Note: the PDK is modified. The flow below ran on IHP SG13G2 with a modified .lib file, in which the cells' delays, pin capacitances and power were randomly rescaled. The results are therefore not those of the original IHP SG13G2. The other PDK files (.lef, .gds, wire RC) are unchanged.

`config.mk`:
```
export PLATFORM = ihp-sg13g2
export DESIGN_NAME = alu_req_arbiter
export DESIGN_NICKNAME = d
export VERILOG_FILES = /design/src/rtl/alu_req_arbiter.sv
export SDC_FILE = /design/constraint.sdc
export NUM_CORES = 1
export LEC_CHECK = 0
export BUFFER_PORTS_ARGS = -buffer_cell sg13g2_buf_2
export CORE_MARGIN = 17
export CORE_UTILIZATION = 31
export DETAILED_ROUTE_END_ITERATION = 12
export GPL_ROUTABILITY_DRIVEN = 1
export LIB_FILES = /design/modified/sg13g2_stdcell_typ_1p20V_25C.lib
export PLACE_DENSITY = 0.53
export SYNTH_ARGS = -nofsm -noshare
export SYNTH_HDL_FRONTEND = slang
export SYNTH_SLANG_ARGS = --single-unit
```
`constraint.sdc`:
```
create_clock -name clk -period 1.3 [get_ports clk]
set_input_delay 0.195 -clock clk [delete_from_list [all_inputs] [get_ports clk]]
set_output_delay 0.195 -clock clk [all_outputs]
set_load 0.03 [all_outputs]
```
`src/rtl/alu_req_arbiter.sv`:
```
// alu_req_arbiter
// Two-client front end for the shared ALU. One request is granted at a time
// (round-robin on ties), driven onto the ALU for the operation's latency, and
// the captured result is returned to the granted client.
// Build option: define ALU_ARB_FIXED_PRIO_EN to make client 0 win every tie.
//
// state | meaning
// IDLE  | no operation; grant computed combinationally, request accepted here
// ISSUE | first ALU cycle; latency counter loaded
// WAIT  | ALU inputs held while the counter runs down to its terminal count
// RESP  | result held for the granted client until it is taken
module alu_req_arbiter #(
    parameter int DWIDTH = 8,
    parameter int CWIDTH = 4
) (
    input  logic              clk,
    input  logic              rst,
    input  logic              req0_valid,
    output logic              req0_ready,
    input  logic [DWIDTH-1:0] req0_opa,
    input  logic [DWIDTH-1:0] req0_opb,
    input  logic [CWIDTH-1:0] req0_cmd,
    input  logic              req0_mode,
    input  logic              req0_cin,
    input  logic              req1_valid,
    output logic              req1_ready,
    input  logic [DWIDTH-1:0] req1_opa,
    input  logic [DWIDTH-1:0] req1_opb,
    input  logic [CWIDTH-1:0] req1_cmd,
    input  logic              req1_mode,
    input  logic              req1_cin,
    output logic              rsp0_valid,
    input  logic              rsp0_ready,
    output logic [DWIDTH:0]   rsp0_res,
    output logic              rsp1_valid,
    input  logic              rsp1_ready,
    output logic [DWIDTH:0]   rsp1_res,
    output logic              alu_ce,
    output logic [DWIDTH-1:0] alu_opa,
    output logic [DWIDTH-1:0] alu_opb,
    output logic [CWIDTH-1:0] alu_cmd,
    output logic              alu_mode,
    output logic              alu_cin,
    output logic [1:0]        alu_inp_valid,
    input  logic [DWIDTH:0]   alu_res,
    output logic              busy
);

    typedef enum logic [1:0] {IDLE, ISSUE, WAIT, RESP} state_t;

    localparam logic [CWIDTH-1:0] CMD_ADD_MUL = CWIDTH'(9);
    localparam logic [CWIDTH-1:0] CMD_SH_MUL  = CWIDTH'(10);

    state_t            state;
    state_t            state_nxt;
    logic              grant;
    logic              accept;
    logic              last_q;
    logic              gnt_q;
    logic              rsp_ready_g;
    logic              wait_tc;
    logic [DWIDTH-1:0] sel_opa;
    logic [DWIDTH-1:0] sel_opb;
    logic [CWIDTH-1:0] sel_cmd;
    logic              sel_mode;
    logic              sel_cin;
    logic [1:0]        lat_nxt;
    logic [DWIDTH-1:0] opa_q;
    logic [DWIDTH-1:0] opb_q;
    logic [CWIDTH-1:0] cmd_q;
    logic              mode_q;
    logic              cin_q;
    logic [1:0]        lat_q;
    logic [1:0]        cnt_q;
    logic [DWIDTH:0]   res_q;

    // Pick the winner: on a tie the client not served last wins (or client 0 in the fixed build)
    always_comb begin
`ifdef ALU_ARB_FIXED_PRIO_EN
        grant = ~req0_valid;
`else
        if (req0_valid && req1_valid) begin
            grant = ~last_q;
        end else begin
            grant = ~req0_valid;
        end
`endif
    end

    // Winner's request fields and the latency its operation needs
    always_comb begin
        sel_opa  = grant ? req1_opa  : req0_opa;
        sel_opb  = grant ? req1_opb  : req0_opb;
        sel_cmd  = grant ? req1_cmd  : req0_cmd;
        sel_mode = grant ? req1_mode : req0_mode;
        sel_cin  = grant ? req1_cin  : req0_cin;
        lat_nxt  = 2'd1;
        if (sel_mode && (sel_cmd == CMD_ADD_MUL || sel_cmd == CMD_SH_MUL)) begin
            lat_nxt = 2'd3;
        end
    end

    // Counter value 1 means it reaches zero on this edge: last WAIT cycle
    assign wait_tc     = (cnt_q == 2'd1);
    assign rsp_ready_g = gnt_q ? rsp1_ready : rsp0_ready;

    // State register
    always_ff @(posedge clk) begin
        if (rst) begin
            state <= IDLE;
        end else begin
            state <= state_nxt;
        end
    end

    // Next-state logic and request handshake
    always_comb begin
        state_nxt  = state;
        accept     = 1'b0;
        req0_ready = 1'b0;
        req1_ready = 1'b0;
        case (state)
            IDLE: begin
                if (req0_valid || req1_valid) begin
                    req0_ready = ~grant;
                    req1_ready = grant;
                    accept     = 1'b1;
                    state_nxt  = ISSUE;
                end
            end
            ISSUE: state_nxt = WAIT;
            WAIT: begin
                if (wait_tc) begin
                    state_nxt = RESP;
                end
            end
            RESP: begin
                if (rsp_ready_g) begin
                    state_nxt = IDLE;
                end
            end
            default: state_nxt = IDLE;
        endcase
    end

    // Operation latch, latency down-counter, result capture and round-robin pointer
    always_ff @(posedge clk) begin
        if (rst) begin
            opa_q  <= '0;
            opb_q  <= '0;
            cmd_q  <= '0;
            mode_q <= 1'b0;
            cin_q  <= 1'b0;
            gnt_q  <= 1'b0;
            lat_q  <= 2'd0;
            cnt_q  <= 2'd0;
            res_q  <= '0;
            last_q <= 1'b1;
        end else begin
            if (accept) begin
                opa_q  <= sel_opa;
                opb_q  <= sel_opb;
                cmd_q  <= sel_cmd;
                mode_q <= sel_mode;
                cin_q  <= sel_cin;
                gnt_q  <= grant;
                lat_q  <= lat_nxt;
            end
            if (state == ISSUE) begin
                cnt_q <= lat_q;
            end else if (state == WAIT) begin
                cnt_q <= cnt_q - 2'd1;
            end
            if (state == WAIT && wait_tc) begin
                res_q <= alu_res;
            end
            if (state == RESP && rsp_ready_g) begin
                last_q <= gnt_q;
            end
        end
    end

    // Operands stay on the ALU outside ISSUE/WAIT so its output remains frozen
    assign alu_ce        = (state == ISSUE) || (state == WAIT);
    assign alu_inp_valid = {2{alu_ce}};
    assign alu_opa       = opa_q;
    assign alu_opb       = opb_q;
    assign alu_cmd       = cmd_q;
    assign alu_mode      = mode_q;
    assign alu_cin       = cin_q;

    assign rsp0_valid = (state == RESP) && !gnt_q;
    assign rsp1_valid = (state == RESP) && gnt_q;
    assign rsp0_res   = rsp0_valid ? res_q : '0;
    assign rsp1_res   = rsp1_valid ? res_q : '0;
    assign busy       = (state != IDLE);

endmodule

```
`ihp-sg13g2_excerpts/config.mk`:
```
# Some lines of ihp-sg13g2/config.mk
# A value set with ?= is a default, which the design's own settings replace.
export DONT_USE_CELLS += \
sg13g2_lgcp_1 \
sg13g2_sighold \
sg13g2_slgcp_1 \
sg13g2_dfrbp_2
export IO_PLACER_V ?= Metal2
export IO_PLACER_H ?= Metal3
export MIN_ROUTING_LAYER    ?= Metal2
export MAX_ROUTING_LAYER    ?= Metal5
```
`ihp-sg13g2_excerpts/tech.lef`:
```
# Some lines of ihp-sg13g2/lef/sg13g2_tech.lef
LAYER Metal1
  TYPE ROUTING ;
  DIRECTION HORIZONTAL ;
  PITCH 0.42 ;
  WIDTH 0.16 ;
END Metal1
LAYER Metal2
  TYPE ROUTING ;
  DIRECTION VERTICAL ;
  PITCH 0.48 ;
  WIDTH 0.20 ;
END Metal2
LAYER Metal3
  TYPE ROUTING ;
  DIRECTION HORIZONTAL ;
  PITCH 0.42 ;
  WIDTH 0.20 ;
END Metal3
LAYER Metal4
  TYPE ROUTING ;
  DIRECTION VERTICAL ;
  PITCH 0.48 ;
  WIDTH 0.20 ;
END Metal4
LAYER Metal5
  TYPE ROUTING ;
  DIRECTION HORIZONTAL ;
  PITCH 0.42 ;
  WIDTH 0.20 ;
END Metal5
# Some lines of ihp-sg13g2/lef/sg13g2_stdcell.lef
SITE CoreSite
  CLASS CORE ;
  SIZE 0.48 BY 3.78 ;
END CoreSite
```
`ihp-sg13g2_excerpts/setRC.tcl`:
```
# Some lines of ihp-sg13g2/setRC.tcl
# kohm/um and pF/um, for estimates until the routed wires are extracted.
set_layer_rc -layer Metal2 -resistance 2.53519E-03 -capacitance 1.69121E-04
set_layer_rc -layer Metal3 -resistance 1.54329E-03 -capacitance 1.82832E-04
set_layer_rc -layer Metal4 -resistance 6.31424E-04 -capacitance 1.66454E-04
set_layer_rc -layer Metal5 -resistance 6.84051E-04 -capacitance 8.57431E-05
set_wire_rc -signal -resistance 2.07259E-03 -capacitance 1.73072E-04
set_wire_rc -clock -resistance 2.48603E-03 -capacitance 1.44812E-04
```
`ihp-sg13g2_excerpts/modified/cells.lib`:
```
/* modified .lib (not the original values) */
/* An excerpt, not the whole library; the values are the modified ones that the flow read. It holds,
   for a selection of cell families, the type with the most instances after synthesis (run 1). Some
   cells of the worst setup path after layout (run 1) are included. Some of that path's arcs have
   their delay table, with only the index points near the path's slews and loads. The other tables
   are samples, cut to their first index points. Everything else is left out. */
/* /design/modified/sg13g2_stdcell_typ_1p20V_25C.lib (modified) */
library (sg13g2_stdcell_typ_1p20V_25C) {
  delay_model : table_lookup;
  capacitive_load_unit (1,pf);
  leakage_power_unit : "1pW";
  time_unit : "1ns";
  voltage_unit : "1V";
  input_threshold_pct_fall : 50;
  input_threshold_pct_rise : 50;
  nom_voltage : 1.2;
  output_threshold_pct_fall : 50;
  output_threshold_pct_rise : 50;
  slew_lower_threshold_pct_fall : 20;
  slew_lower_threshold_pct_rise : 20;
  slew_upper_threshold_pct_fall : 80;
  slew_upper_threshold_pct_rise : 80;
  power_lut_template (POWER_7x7ds1) {
    variable_1 : input_transition_time;
    variable_2 : total_output_net_capacitance;
  }
  lu_table_template (TIMING_DELAY_7x7ds1) {
    variable_1 : input_net_transition;
    variable_2 : total_output_net_capacitance;
  }
  power_lut_template (passive_POWER_7x1ds1) {
    variable_1 : input_transition_time;
  }
  cell (sg13g2_a21oi_1) {
    area : 9.072;
    cell_leakage_power : 82.4234;
    pin (Y) {
      direction : "output";
      function : "!((A1*A2)+B1)";
      timing () {
        related_pin : "A1";
        timing_sense : negative_unate;
        timing_type : combinational;
        cell_rise (TIMING_DELAY_7x7ds1) {
          index_1 ("0.0186, 0.0966, 0.174");
          index_2 ("0.001, 0.0234, 0.039");
          values ( \
            "0.0469102, 0.178703, 0.268736", \
            "0.0726478, 0.211162, 0.301619", \
            "0.0867366, 0.238452, 0.33006" \
          );
        }
      }
      internal_power () {
        related_pin : "B1";
        rise_power (POWER_7x7ds1) {
          index_1 ("0.0186, 0.0966");
          index_2 ("0.001, 0.0234, 0.039");
          values ( \
            "0.00229297, 0.00275047, 0.00270826", \
            "0.00223219, 0.00249601, 0.00254512" \
          );
        }
      }
    }
    pin (A1) {
      direction : "input";
      capacitance : 0.00400851;
    }
    pin (A2) {
      direction : "input";
      capacitance : 0.00405582;
    }
    pin (B1) {
      direction : "input";
      capacitance : 0.00382813;
    }
  }
  cell (sg13g2_and2_1) {
    area : 9.072;
    cell_leakage_power : 108.712;
    pin (X) {
      direction : "output";
      function : "(A*B)";
      timing () {
        related_pin : "B";
        timing_sense : positive_unate;
        timing_type : combinational;
        cell_rise (TIMING_DELAY_7x7ds1) {
          index_1 ("0.0186, 0.0966");
          index_2 ("0.001, 0.0234");
          values ( \
            "0.0814941, 0.160663", \
            "0.117049, 0.197126" \
          );
        }
      }
    }
    pin (A) {
      direction : "input";
      capacitance : 0.00223745;
    }
    pin (B) {
      direction : "input";
      capacitance : 0.00223179;
    }
  }
  cell (sg13g2_and2_2) {
    area : 10.8864;
    pin (X) {
      direction : "output";
      function : "(A*B)";
      timing () {
        related_pin : "B";
        timing_sense : positive_unate;
        timing_type : combinational;
        cell_rise (TIMING_DELAY_7x7ds1) {
          index_1 ("0.0186, 0.0966");
          index_2 ("0.001, 0.0468");
          values ( \
            "0.099339, 0.188851", \
            "0.137984, 0.228307" \
          );
        }
      }
    }
    pin (A) {
      direction : "input";
      capacitance : 0.002234;
    }
    pin (B) {
      direction : "input";
      capacitance : 0.00224683;
    }
  }
  cell (sg13g2_buf_1) {
    area : 7.2576;
    cell_leakage_power : 87.1504;
    pin (X) {
      direction : "output";
      function : "A";
    }
    pin (A) {
      direction : "input";
      capacitance : 0.00194652;
    }
  }
  cell (sg13g2_buf_8) {
    area : 23.5872;
    pin (X) {
      direction : "output";
      function : "A";
      timing () {
        related_pin : "A";
        timing_sense : positive_unate;
        timing_type : combinational;
        cell_rise (TIMING_DELAY_7x7ds1) {
          index_1 ("0.0186, 0.0966");
          index_2 ("0.001, 0.1872");
          values ( \
            "0.0804534, 0.185344", \
            "0.134897, 0.241481" \
          );
        }
      }
    }
    pin (A) {
      direction : "input";
      capacitance : 0.00736657;
    }
  }
  cell (sg13g2_dfrbpq_1) {
    area : 48.9888;
    cell_leakage_power : 464.57;
    pin (Q) {
      direction : "output";
      function : "IQ";
    }
    pin (CLK) {
      direction : "input";
      capacitance : 0.00304665;
      internal_power () {
        rise_power (passive_POWER_7x1ds1) {
          index_1 ("0.0186, 0.0966, 0.174");
          values ( \
            "0.017233, 0.0166304, 0.0166716" \
          );
        }
      }
    }
    pin (D) {
      direction : "input";
      capacitance : 0.00156158;
    }
    pin (RESET_B) {
      direction : "input";
      capacitance : 0.00559533;
    }
    ff (IQ,IQN) {
      clear : "RESET_B'";
      clocked_on : "CLK";
      next_state : "D";
    }
  }
  cell (sg13g2_dfrbpq_2) {
    area : 50.8032;
    pin (Q) {
      direction : "output";
      function : "IQ";
      timing () {
        related_pin : "CLK";
        timing_sense : non_unate;
        timing_type : rising_edge;
        cell_rise (TIMING_DELAY_7x7ds1) {
          index_1 ("0.0186, 0.0966, 0.174");
          index_2 ("0.001, 0.0468");
          values ( \
            "0.164129, 0.23446", \
            "0.200927, 0.271249", \
            "0.226101, 0.296407" \
          );
        }
      }
    }
    pin (CLK) {
      direction : "input";
      capacitance : 0.00305697;
    }
    pin (D) {
      direction : "input";
      capacitance : 0.00156561;
    }
    pin (RESET_B) {
      direction : "input";
      capacitance : 0.00564379;
    }
    ff (IQ,IQN) {
      clear : "RESET_B'";
      clocked_on : "CLK";
      next_state : "D";
    }
  }
  cell (sg13g2_inv_1) {
    area : 5.4432;
    cell_leakage_power : 61.7431;
    pin (Y) {
      direction : "output";
      function : "!(A)";
      timing () {
        related_pin : "A";
        timing_sense : negative_unate;
        timing_type : combinational;
        cell_rise (TIMING_DELAY_7x7ds1) {
          index_1 ("0.0186, 0.0966, 0.174");
          index_2 ("0.001, 0.0234, 0.039");
          values ( \
            "0.0316696, 0.130741, 0.197331", \
            "0.0613434, 0.196164, 0.265407", \
            "0.0761673, 0.247986, 0.325305" \
          );
        }
      }
    }
    pin (A) {
      direction : "input";
      capacitance : 0.00275275;
    }
  }
  cell (sg13g2_mux2_1) {
    area : 18.144;
    cell_leakage_power : 135.486;
    pin (X) {
      direction : "output";
      function : "(!S*A0)+(S*A1)";
      timing () {
        related_pin : "A0";
        timing_sense : positive_unate;
        timing_type : combinational;
        cell_rise (TIMING_DELAY_7x7ds1) {
          index_1 ("0.0186, 0.0966");
          index_2 ("0.001, 0.0234");
          values ( \
            "0.0987584, 0.187037", \
            "0.143152, 0.231846" \
          );
        }
      }
    }
    pin (A0) {
      direction : "input";
      capacitance : 0.00305861;
    }
    pin (A1) {
      direction : "input";
      capacitance : 0.00317307;
    }
    pin (S) {
      direction : "input";
      capacitance : 0.00555534;
    }
  }
  cell (sg13g2_nand3b_1) {
    area : 12.7008;
    cell_leakage_power : 67.262;
    pin (Y) {
      direction : "output";
      function : "!(!A_N*B*C)";
      timing () {
        related_pin : "A_N";
        timing_sense : positive_unate;
        timing_type : combinational;
        cell_rise (TIMING_DELAY_7x7ds1) {
          index_1 ("0.0186, 0.0966, 0.174");
          index_2 ("0.001, 0.0234, 0.039");
          values ( \
            "0.0653404, 0.142205, 0.19377", \
            "0.105133, 0.182751, 0.234489", \
            "0.130404, 0.208547, 0.260355" \
          );
        }
      }
    }
    pin (A_N) {
      direction : "input";
      capacitance : 0.00240036;
    }
    pin (B) {
      direction : "input";
      capacitance : 0.00321094;
    }
    pin (C) {
      direction : "input";
      capacitance : 0.00322903;
    }
  }
  cell (sg13g2_nor2_1) {
    area : 7.2576;
    cell_leakage_power : 41.4618;
    pin (Y) {
      direction : "output";
      function : "!(A+B)";
      timing () {
        related_pin : "A";
        timing_sense : negative_unate;
        timing_type : combinational;
        cell_rise (TIMING_DELAY_7x7ds1) {
          index_1 ("0.0186, 0.0966");
          index_2 ("0.001, 0.0234");
          values ( \
            "0.0717309, 0.295688", \
            "0.112194, 0.348908" \
          );
        }
      }
    }
    pin (A) {
      direction : "input";
      capacitance : 0.00276702;
    }
    pin (B) {
      direction : "input";
      capacitance : 0.00265634;
    }
  }
  cell (sg13g2_o21ai_1) {
    area : 9.072;
    cell_leakage_power : 55.7216;
    pin (Y) {
      direction : "output";
      function : "!((A1+A2)*B1)";
      timing () {
        related_pin : "A1";
        timing_sense : negative_unate;
        timing_type : combinational;
        cell_rise (TIMING_DELAY_7x7ds1) {
          index_1 ("0.0186, 0.0966, 0.174");
          index_2 ("0.001, 0.0234, 0.039");
          values ( \
            "0.078873, 0.26388, 0.390561", \
            "0.112511, 0.302118, 0.429133", \
            "0.134383, 0.334843, 0.462323" \
          );
        }
      }
      internal_power () {
        related_pin : "B1";
        rise_power (POWER_7x7ds1) {
          index_1 ("0.0186, 0.0966, 0.174");
          index_2 ("0.001, 0.0234");
          values ( \
            "0.00253743, 0.0033069", \
            "0.00230764, 0.00295326", \
            "0.0025298, 0.00273652" \
          );
        }
      }
    }
    pin (A1) {
      direction : "input";
      capacitance : 0.00296696;
    }
    pin (A2) {
      direction : "input";
      capacitance : 0.00293973;
    }
    pin (B1) {
      direction : "input";
      capacitance : 0.00282447;
    }
  }
  cell (sg13g2_tiehi) {
    area : 7.2576;
    cell_leakage_power : 39.4849;
    pin (L_HI) {
      direction : "output";
      function : "1";
    }
  }
  cell (sg13g2_xor2_1) {
    area : 14.5152;
    cell_leakage_power : 121.979;
    pin (X) {
      direction : "output";
      function : "(A^B)";
      timing () {
        related_pin : "A";
        timing_sense : non_unate;
        timing_type : combinational;
        cell_rise (TIMING_DELAY_7x7ds1) {
          index_1 ("0.0186, 0.0966, 0.174");
          index_2 ("0.001, 0.0234");
          values ( \
            "0.0980728, 0.318414", \
            "0.145857, 0.373691", \
            "0.175099, 0.420222" \
          );
        }
      }
    }
    pin (A) {
      direction : "input";
      capacitance : 0.00718159;
    }
    pin (B) {
      direction : "input";
      capacitance : 0.00641951;
    }
  }
}
```
The following results are with the modified .lib, not the original.
# The excerpt's cells in the synthesized netlist (run 1)
# synth_cells_by_type
cell_type	n	area_um2
o21ai_1	44	399.2
dfrbpq_1	39	1910.6
a21oi_1	37	335.7
and2_1	23	208.7
nand3b_1	21	266.7
buf_1	13	94.3
nor2_1	10	72.6
inv_1	7	38.1
buf_8	5	117.9
xor2_1	3	43.5
mux2_1	2	36.3
tiehi	1	7.3
types not in the excerpt (14)	46	497.1
all cells	251	4027.9

# Worst setup path after layout (run 1), arc by arc
# With extracted wires. A load is pins plus wire; the timer also models wire resistance, so a delay can differ from the table's value at that load.
# layout_path_start
path_type	register to output
launch_clock_arrival_ns	0.3411
# layout_arcs
cell_type	pins	edges	wire_delay_in_ns	input_slew_ns	fanout	load_pF	arc_delay_ns
dfrbpq_2	CLK -> Q	rise -> rise	0.0000	0.0649	2	0.0156	0.2083
buf_8	A -> X	rise -> rise	0.0002	0.0437	5	0.0236	0.1108
and2_1	B -> X	rise -> rise	0.0002	0.0372	2	0.0067	0.1102
and2_2	B -> X	rise -> rise	0.0000	0.0457	2	0.0206	0.1511
buf_8	A -> X	rise -> rise	0.0002	0.0693	3	0.0197	0.1264
and2_1	B -> X	rise -> rise	0.0002	0.0364	1	0.0124	0.1298
buf_8	A -> X	rise -> rise	0.0002	0.0710	1	0.0364	0.1369
# layout_capture
arrival_time_ns	1.3162
required_time_ns	1.1050
setup_slack_ns	-0.2112

The following results are with the modified .lib, not the original.
==> reports/results.ini, run 1 <==
[run_status]
status=finished, violations left
violations=setup timing

[timing]
slew_viol_final=0
fin_crit_ps=1510
hold_violations=0
fmax_mhz=662
setup_tns_ps=-6480
drv_fanout=0
rsz0062_at_grt=true
clock_skew_ps=6.98
slew_headroom=0.889
setup_ws_ps=-211
timing.final.crit_share=1.16
worst_slew_pin_slew_ps=278
setup_viol=61

[routing]
post-route-drc-count=0
routedWlPerCell_um=23.2
drt_iter0_markers=85
drtAntennaViolNets=0
via_per_inst=4.96
wirelength_mm=10.6
num_vias=2275
firstDrtPassIters=4

[worst_setup_path]
worstReg2RegEnd=res_q[1]
critPathRequiredTime_ps=1110
crit_type=reg -> out
reg2reg_slack_ps=-140
path_max_fanout=5
arrival_ps=1320
cp-end-kind=output port
timing.rr.start=state[1]
start_kind=flop
rr_worst_depth=9

[power]
pwr-share-comb=0.264
swShare=0.170
ir_drop_mv=8.15
p_leak_nw=295
power.density_mw_per_mm2=753
power_frac_seq=0.572
power.share.clock=0.164
switching_power_mw=0.849
p_int_mw=4.14

[placed_design]
finalWeightedCongestion=0.566
port_buffers=106
dp_hpwl_mm=8.27

[global_route]
grt_pass1_wl_mm=15.7
grt_antenna_before_repair=0
overflow=0
grt_pass1_vias=2433
grtUsageTotal=0.0648
grt_max_degree=9

[floorplan]
num_io_pins=107
taps=0
die_w_um=148
num_rows=29
core_mm2=0.0124
start_util=0.324
die_h_um=148
dieArea_mm2=0.0219

[hold_path]
min_to=res_q[4]
hp-start=alu_res[4]
hold_depth=3
hold_path.class=in -> reg

[layout]
utilization=0.533
nets=513
most-common-layout-cells=91 x buf_2, 46 x buf_1, 44 x o21ai_1, 39 x tiehi, 38 x buf_8
layout_commonest_cell=buf_2
final_layout_size_suffix_gt1_frac=0.383
n_fill_cell=717
area_growth_pct=64.5
antenna_cells=0

[clock_tree]
path_clk_slew_ps=70
cts_sinks=39
ctsHoldBuffers=0
cts_root_buf=buf_4
clk_latency_ps=350
cts_buffers=9
clock_path_buffers=2
tritoncts=built
h-tree-depth=3

[synthesis]
syn-cell-area_mm2=0.00403
yosysSeqAreaShare=0.474
syn_inst=251
yosys_warnings=1
ys_types=26
synth-seq-cells=39
syn_area_per_cell_um2=16.0

[job]
drv_cap=0

[cell usage after synthesis]
master / n / area, µm²
nor3_1: 3 / 27.2
nor2_2: 3 / 32.7
buf_16: 2 / 90.7
xnor2_1: 1 / 14.5
a22oi_1: 2 / 21.7
inv_1: 7 / 38.1
and2_1: 23 / 209
buf_1: 13 / 94.3
nand2b_1: 3 / 27.2
nor2b_1: 2 / 18.1
xor2_1: 3 / 43.5
nand2_1: 21 / 152
buf_4: 2 / 29.0
inv_2: 1 / 7.26
a221oi_1: 2 / 29.0
a21oi_1: 37 / 336
tiehi: 1 / 7.26
dfrbpq_1: 39 / 1910
nor2_1: 10 / 72.6
nand4_1: 2 / 21.8
buf_2: 1 / 9.07
nand3b_1: 21 / 267
buf_8: 5 / 118
nor3_2: 1 / 16.3
o21ai_1: 44 / 399
mux2_1: 2 / 36.3
[kinds of logic after synthesis]
family | after synthesis | share of synthesized area
compound gates | 85 | 0.195
xor+xnor | 4 | 0.0144
buf+inv | 31 | 0.0959
flops | 39 | 0.474
mux | 2 | 0.00901
other cells | 1 | 0.00180
simple gates | 89 | 0.209
[registers in the layout, summed over array words and instances, names as in the netlist]
signal,flops
res_q,9
alu_opa,8
alu_opb,8
alu_cmd,4
cnt_q,2
lat_q,2
state,2
alu_cin,1
alu_mode,1
gnt_q,1
last_q,1
[layer usage]
| metal | track usage | routed length (µm) | part of all wire | up-vias |
|---|---|---|---|---|
| Metal4 | 0 | 93 | 0.0087 | 0 |
| Metal1 | - | - | - | 1262 |
| Metal2 | 0.155 | 5660 | 0.53 | 985 |
| Metal3 | 0.109 | 4900 | 0.46 | 28 |
| Metal5 | 0 | 0 | 0 | - |
[repair_timing]
action | in CTS | in global routing
setup buffers | 13 | 14
endpoints found under the hold margin | 0 | 0
setup endpoints to repair | 44 | 61
pin swaps | 20 | 11
gates resized for setup | 65 | 60
[power groups by stage]
stage	Clock [mW]	Combinational, mW	Sequential (mW)
final	0.816	1.32	2.85
after global routing	0.895	1.40	2.86
after CTS	0.841	0.929	2.85
after detailed placement	0	0.821	2.90
after global placement	0	0.816	2.90
after floorplan	0	0.516	2.98
[metrics by stage]
stage               area [µm²]  worst slack, ps  hold slack, ps  std cells  power, mW
global placement          5300            -40.5             307        420       3.71
floorplan                 4320            -18.2             295        289       3.50
global route              6620             -341            14.7        459       5.15
CTS                       6010             -293            40.1        446       4.62
detailed placement        5300            -49.9             313        420       3.72
finish                    6620             -211            55.2        459       4.99
[worst max-delay path, stage by stage (launching register included)]
cell      delay [ps]
dfrbpq_2         210
buf_8            110
and2_1           110
and2_2           150
buf_8            130
and2_1           130
buf_8            140
[layout make-up]
type | instances | area [µm²] | share of cell area
Timing Repair Buffer | 177 | 2380 | 0.359
Clock buffer | 16 | 189 | 0.0285
Sequential cell | 39 | 1910 | 0.289
Multi-Input combinational cell | 180 | 1810 | 0.274
Inverter | 8 | 50.8 | 0.00767
Tie cell | 39 | 283 | 0.0427
[how the worst max path moves through the flow]
| stage | from | endpoint | cells after the start |
|---|---|---|---|
| 4_1_cts | state[1] | req0_ready | 5 |
| 5_1_grt | state[1] | req0_ready | 5 |
| 3_3_place_gp | req1_valid | alu_opb[3] | 6 |
| 3_5_place_dp | req1_valid | alu_opb[3] | 6 |
| 6_report | state[0] | rsp1_res[4] | 6 |
| 2_1_floorplan | state[1] | alu_inp_valid[0] | 3 |
Power figures use the tool's default switching activity.
==> run 2: changes to the inputs <==
- BUFFER_PORTS_ARGS: -buffer_cell sg13g2_buf_2 -> unset
- DONT_BUFFER_PORTS: unset -> 1
- PLACE_DENSITY: 0.53 -> 0.44
- clock period: 1.3 -> 1.8 ns (I/O delays scaled with it)
The following results are with the modified .lib, not the original.
==> reports/results.ini, run 2 (synthesis gave the netlist of run 1 again) <==
[placed_design]
place_inst=297  ; -29%
port_buffers=0  ; -100%
finalWeightedCongestion=0.546  ; -3.5%
dp_hpwl_mm=7.45  ; -9.9%

[worst_setup_path]
crit_type=reg -> out
reg2reg_slack_ps=280  ; +420 ps
crit_buf_inv=2  ; -1
path_max_fanout=6  ; +1
critPathRequiredTime_ps=1530  ; +420 ps
start_kind=flop
arrival_ps=1380  ; +60 ps
path_cells=buf_1, xor2_1, buf_8
timing.rr.start=state[0]
cp_slowest_cell=xor2_1
worstReg2RegEnd=alu_opb[3]
critPathTopFamily=buffers and inverters
rr_worst_depth=7  ; -2
cp-end-kind=output port
cpPeakStageDelay_ps=330  ; +120 ps

[layout]
most-common-layout-cells=44 x o21ai_1, 39 x dfrbpq_1, 39 x tiehi, 37 x a21oi_1, 23 x buf_1
largest_reg_flops=9  ; unchanged
layout_commonest_cell=o21ai_1
fin_cells=314  ; -32%
area_growth_pct=10.3
final_layout_size_suffix_gt1_frac=0.0932  ; -0.290
top_register=res_q
nets=371  ; -28%

[timing]
setup_tns_ps=0  ; +6480 ps
fmax_mhz=606
fin_crit_ps=1650
drv_fanout=0  ; unchanged
slew_headroom=0.879  ; -0.0102
hold_violations=0  ; unchanged
timing.final.crit_share=0.917
slew_viol_final=0  ; unchanged
clock_skew_ps=7.52  ; +0.542 ps
rsz0062_at_grt=false
worst_slew_pin_slew_ps=304  ; +25.5 ps
setup_viol=0  ; -100%

[clock_tree]
clock_path_buffers=2  ; unchanged
tritoncts=built
cts_sinks=39  ; unchanged
path_clk_slew_ps=70  ; about the same
h-tree-depth=3  ; unchanged
clk_latency_ps=340  ; about the same
cts_root_buf=buf_4
cts_buffers=9  ; unchanged

[hold_path]
hold_depth=2  ; -1
hp-start=alu_res[4]
hold_path.class=in -> reg
min_to=res_q[4]

[job]
drv_cap=0  ; unchanged

[floorplan]
num_io_pins=107  ; unchanged
taps=0  ; unchanged
core_mm2=0.0124  ; unchanged
dieArea_mm2=0.0219  ; unchanged
die_h_um=148  ; unchanged
start_util=0.324  ; unchanged
num_rows=29  ; unchanged
die_w_um=148  ; unchanged

[routing]
wirelength_mm=9.30  ; -13%
firstDrtPassIters=4  ; unchanged
num_vias=1762  ; -23%
routedWlPerCell_um=29.6  ; +28%
via_per_inst=5.61  ; +13%
drt_iter0_markers=77  ; -9.4%
drtAntennaViolNets=0  ; unchanged
post-route-drc-count=0  ; unchanged

[global_route]
grt_pass1_wl_mm=13.6  ; -14%
grt_pass1_vias=1845  ; -24%
grtUsageTotal=0.0579  ; -0.00692
overflow=0  ; unchanged
grt_max_degree=26  ; +17
grt_antenna_before_repair=1  ; +1

[power]
switching_power_mw=0.523  ; -38%
p_leak_nw=349  ; +18%
swShare=0.173  ; +0.00275
p_int_mw=2.50  ; -40%
ir_drop_mv=3.48  ; -57%
power_frac_seq=0.709  ; +0.137
power.share.clock=0.174  ; +0.010
pwr-share-comb=0.118  ; -0.146
power.density_mw_per_mm2=680  ; -9.7%

[run_status]
status=finished clean

run 2: routing by layer:
metal,wire length (µm),up-vias,GRT usage,part of all wire
Metal5,0,-,0,0
Metal1,-,974,-,-
Metal4,15,0,0,0.0016
Metal2,4720,782,0.133,0.51
Metal3,4570,6,0.101,0.49
run 2: what timing repair did:
item | 4_1_cts | 5_1_grt
endpoints found under the setup margin | 4 | 21
hold buffers | 2 | 0
setup buffers | 0 | 0
resized for setup | 2 | 7
hold endpoints to repair | 12 | 0
run 2: layout make-up:
class	count	area [µm²]
multi-input cells	180	1740
flip-flops and latches	39	1910
diodes	3	16.3
clock buffers	10	145
inverters	8	45.4
repair buffers	35	305
fillers	830	7970
tie cells	39	283
run 2: worst max path at each step:
stage	slack [ps]	to	cells after the start	from
2_1_floorplan	360	gnt_q	5	req0_valid
3_3_place_gp	260	alu_inp_valid[0]	3	state[1]
3_5_place_dp	270	alu_inp_valid[0]	3	state[1]
4_1_cts	40	alu_inp_valid[0]	3	state[1]
5_1_grt	1	rsp0_res[5]	4	state[0]
6_report	150	alu_inp_valid[0]	3	state[1]
run 2: stage by stage:
stage          hold WS (ps)  cell area, µm²  setup slack [ps]   util  total power, mW
6_report               37.9            4440               149  0.358             3.02
3_5_place_dp            307            4200               273  0.338             2.51
3_3_place_gp            300            4200               258  0.338             2.51
5_1_grt                10.5            4440              1.43  0.358             3.13
4_1_cts                17.4            4380              39.0  0.353             3.03
2_1_floorplan           295            4300               359      -             2.52
run 2: power by group through the flow:
| stage | Combinational, mW | Clock, mW | Sequential, mW |
|---|---|---|---|
| 2_1_floorplan | 0.367 | 0 | 2.15 |
| 3_3_place_gp | 0.328 | 0 | 2.18 |
| 3_5_place_dp | 0.328 | 0 | 2.18 |
| 4_1_cts | 0.341 | 0.547 | 2.15 |
| 5_1_grt | 0.395 | 0.589 | 2.15 |
| 6_report | 0.356 | 0.525 | 2.14 |
==> run 3: changes to the inputs <==
- CTS_CLUSTER_SIZE: unset -> 7
- PLACE_DENSITY: 0.44 -> 0.51
The following results are with the modified .lib, not the original.
==> reports/results.ini, run 3 (synthesis gave the netlist of run 1 again) <==
[run_status]
status=finished clean

[timing]
clock_skew_ps=7.58  ; +0.0550 ps
hold_violations=0  ; unchanged
rsz0062_at_grt=false
slew_viol_final=0  ; unchanged
fin_crit_ps=1690  ; +34.3 ps
setup_viol=0  ; unchanged
slew_headroom=0.882  ; +0.00332
worst_slew_pin_slew_ps=295  ; -8.32 ps
fmax_mhz=593  ; -2.0%
timing.final.crit_share=0.936  ; +0.0191
drv_fanout=0  ; unchanged
hold_ws_ps=39.2  ; +1.29 ps
setup_tns_ps=0  ; unchanged

[worst_setup_path]
crit_type=reg -> out
cpPeakStageDelay_ps=260  ; -70 ps
critPathLaunch=state[0]
critPathTopFamily=simple AND/OR/NAND/NOR gates
path_cells=and2_1, and2_2, buf_4, and2_2
path_common_cell=and2_2
cp-end-kind=output port
critPathRequiredTime_ps=1530  ; about the same
arrival_ps=1420  ; +40 ps
path_max_fanout=8  ; +2
crit_buf_inv=1  ; -1
timing.rr.start=state[1]
start_kind=flop
cp_slowest_cell=dfrbpq_1

[floorplan]
dieArea_mm2=0.0219  ; unchanged
num_io_pins=107  ; unchanged
num_rows=29  ; unchanged
die_w_um=148  ; unchanged
die_h_um=148  ; unchanged
core_mm2=0.0124  ; unchanged
start_util=0.324  ; unchanged
taps=0  ; unchanged

[clock_tree]
clk_latency_ps=340  ; about the same
path_clk_slew_ps=70  ; about the same
clock_path_buffers=2  ; unchanged
cts_root_buf=buf_4
cts_sinks=39  ; unchanged
h-tree-depth=3  ; unchanged
cts_buffers=9  ; unchanged
tritoncts=built

[global_route]
grt_max_degree=26  ; unchanged
grtUsageTotal=0.0556  ; -0.00229
overflow=0  ; unchanged
grt_antenna_before_repair=0  ; -1
grt_pass1_vias=1804  ; -2.2%
grt_pass1_wl_mm=12.9  ; -5.5%

[layout]
most-common-layout-cells=44 x o21ai_1, 39 x dfrbpq_1, 39 x tiehi, 37 x a21oi_1, 22 x buf_1
top_register=res_q
layout_commonest_cell=o21ai_1
n_fill_cell=838  ; +0.96%
antenna_cells=0  ; -3
area_growth_pct=10.7
largest_reg_flops=9  ; unchanged
nets=370  ; -0.27%
design_area_mm2=0.00446  ; +0.33%
final_layout_size_suffix_gt1_frac=0.119  ; +0.0261
utilization=0.359  ; +0.00117
fin_cells=310  ; -1.3%

[placed_design]
dp_hpwl_mm=7.22  ; -3.2%
finalWeightedCongestion=0.557  ; +2.1%
placed_area_mm2=0.00418  ; -0.52%
place_inst=294  ; -1.0%
port_buffers=0  ; unchanged

[power]
power.density_mw_per_mm2=677  ; -0.51%
ir_drop_mv=8.54  ; +150%
p_leak_nw=348  ; -0.14%

[routing]
wl_metal4_um=57  ; +280%
wirelength_mm=9.01  ; -3.1%
metal3_length_mm=4.25  ; -7.0%
drt_iter0_markers=118  ; +53%
via_per_inst=5.75  ; +2.5%
routedWlPerCell_um=29.1  ; -1.9%
drtAntennaViolNets=0  ; unchanged
firstDrtPassIters=4  ; unchanged
num_vias=1783  ; +1.2%
wl_metal2_mm=4.71  ; -0.28%
post-route-drc-count=0  ; unchanged
top_layer_used=Metal4

[hold_path]
hp-start=alu_res[4]
hold_path.class=in -> reg

[job]
drv_cap=0  ; unchanged

-- run 3: changes by cell type in the layout (fill, tap and decap cells not counted), sizes merged --
cell and delta:
antennanp -3, buf -2, dlygate4sd3 +1
-- run 3: power breakdown --
| part | internal [mW] | total (mW) | switching (mW) |
|---|---|---|---|
| clock network | 0.313 | 0.516 | 0.203 |
| registers | 2.02 | 2.14 | 0.123 |
| logic | 0.166 | 0.356 | 0.190 |
| total | 2.50 | 3.02 | 0.516 |
-- run 3: routing by layer --
metal   track usage  up-vias
Metal1            -      968
Metal2        0.135      801
Metal3       0.0921       14
Metal4            0        0
Metal5            0        -
-- run 3: area by class of cell --
type	instances	area (µm²)	area share
clock buffer	10	145	0.0326
tie	39	283	0.0635
timing repair buffer	34	316	0.0708
multi-input combinational	180	1760	0.394
inverter	8	45.4	0.0102
sequential	39	1910	0.429
-- run 3: through the flow --
| stage | power (mW) | setup slack [ps] |
|---|---|---|
| finish | 3.02 | 115 |
| global route | 3.12 | 5.93 |
| CTS | 3.01 | 17.5 |
| floorplan | 2.52 | 359 |
| detailed placement | 2.50 | 317 |
| global placement | 2.50 | 308 |
-- run 3: worst paths after layout --
path         slack, ps           to  cells after the start
max                110  rsp1_res[7]                      4
min                 40     res_q[4]                      2
min reg2reg        330     res_q[0]                      2
max reg2reg        310     res_q[2]                      6
-- run 3: timing repair --
item	in CTS	in global routing
hold buffers	2	1
pin swaps	0	1
resized for setup	3	15
endpoints found under the hold margin	12	1
setup buffers	0	1
setup endpoints to repair	11	17
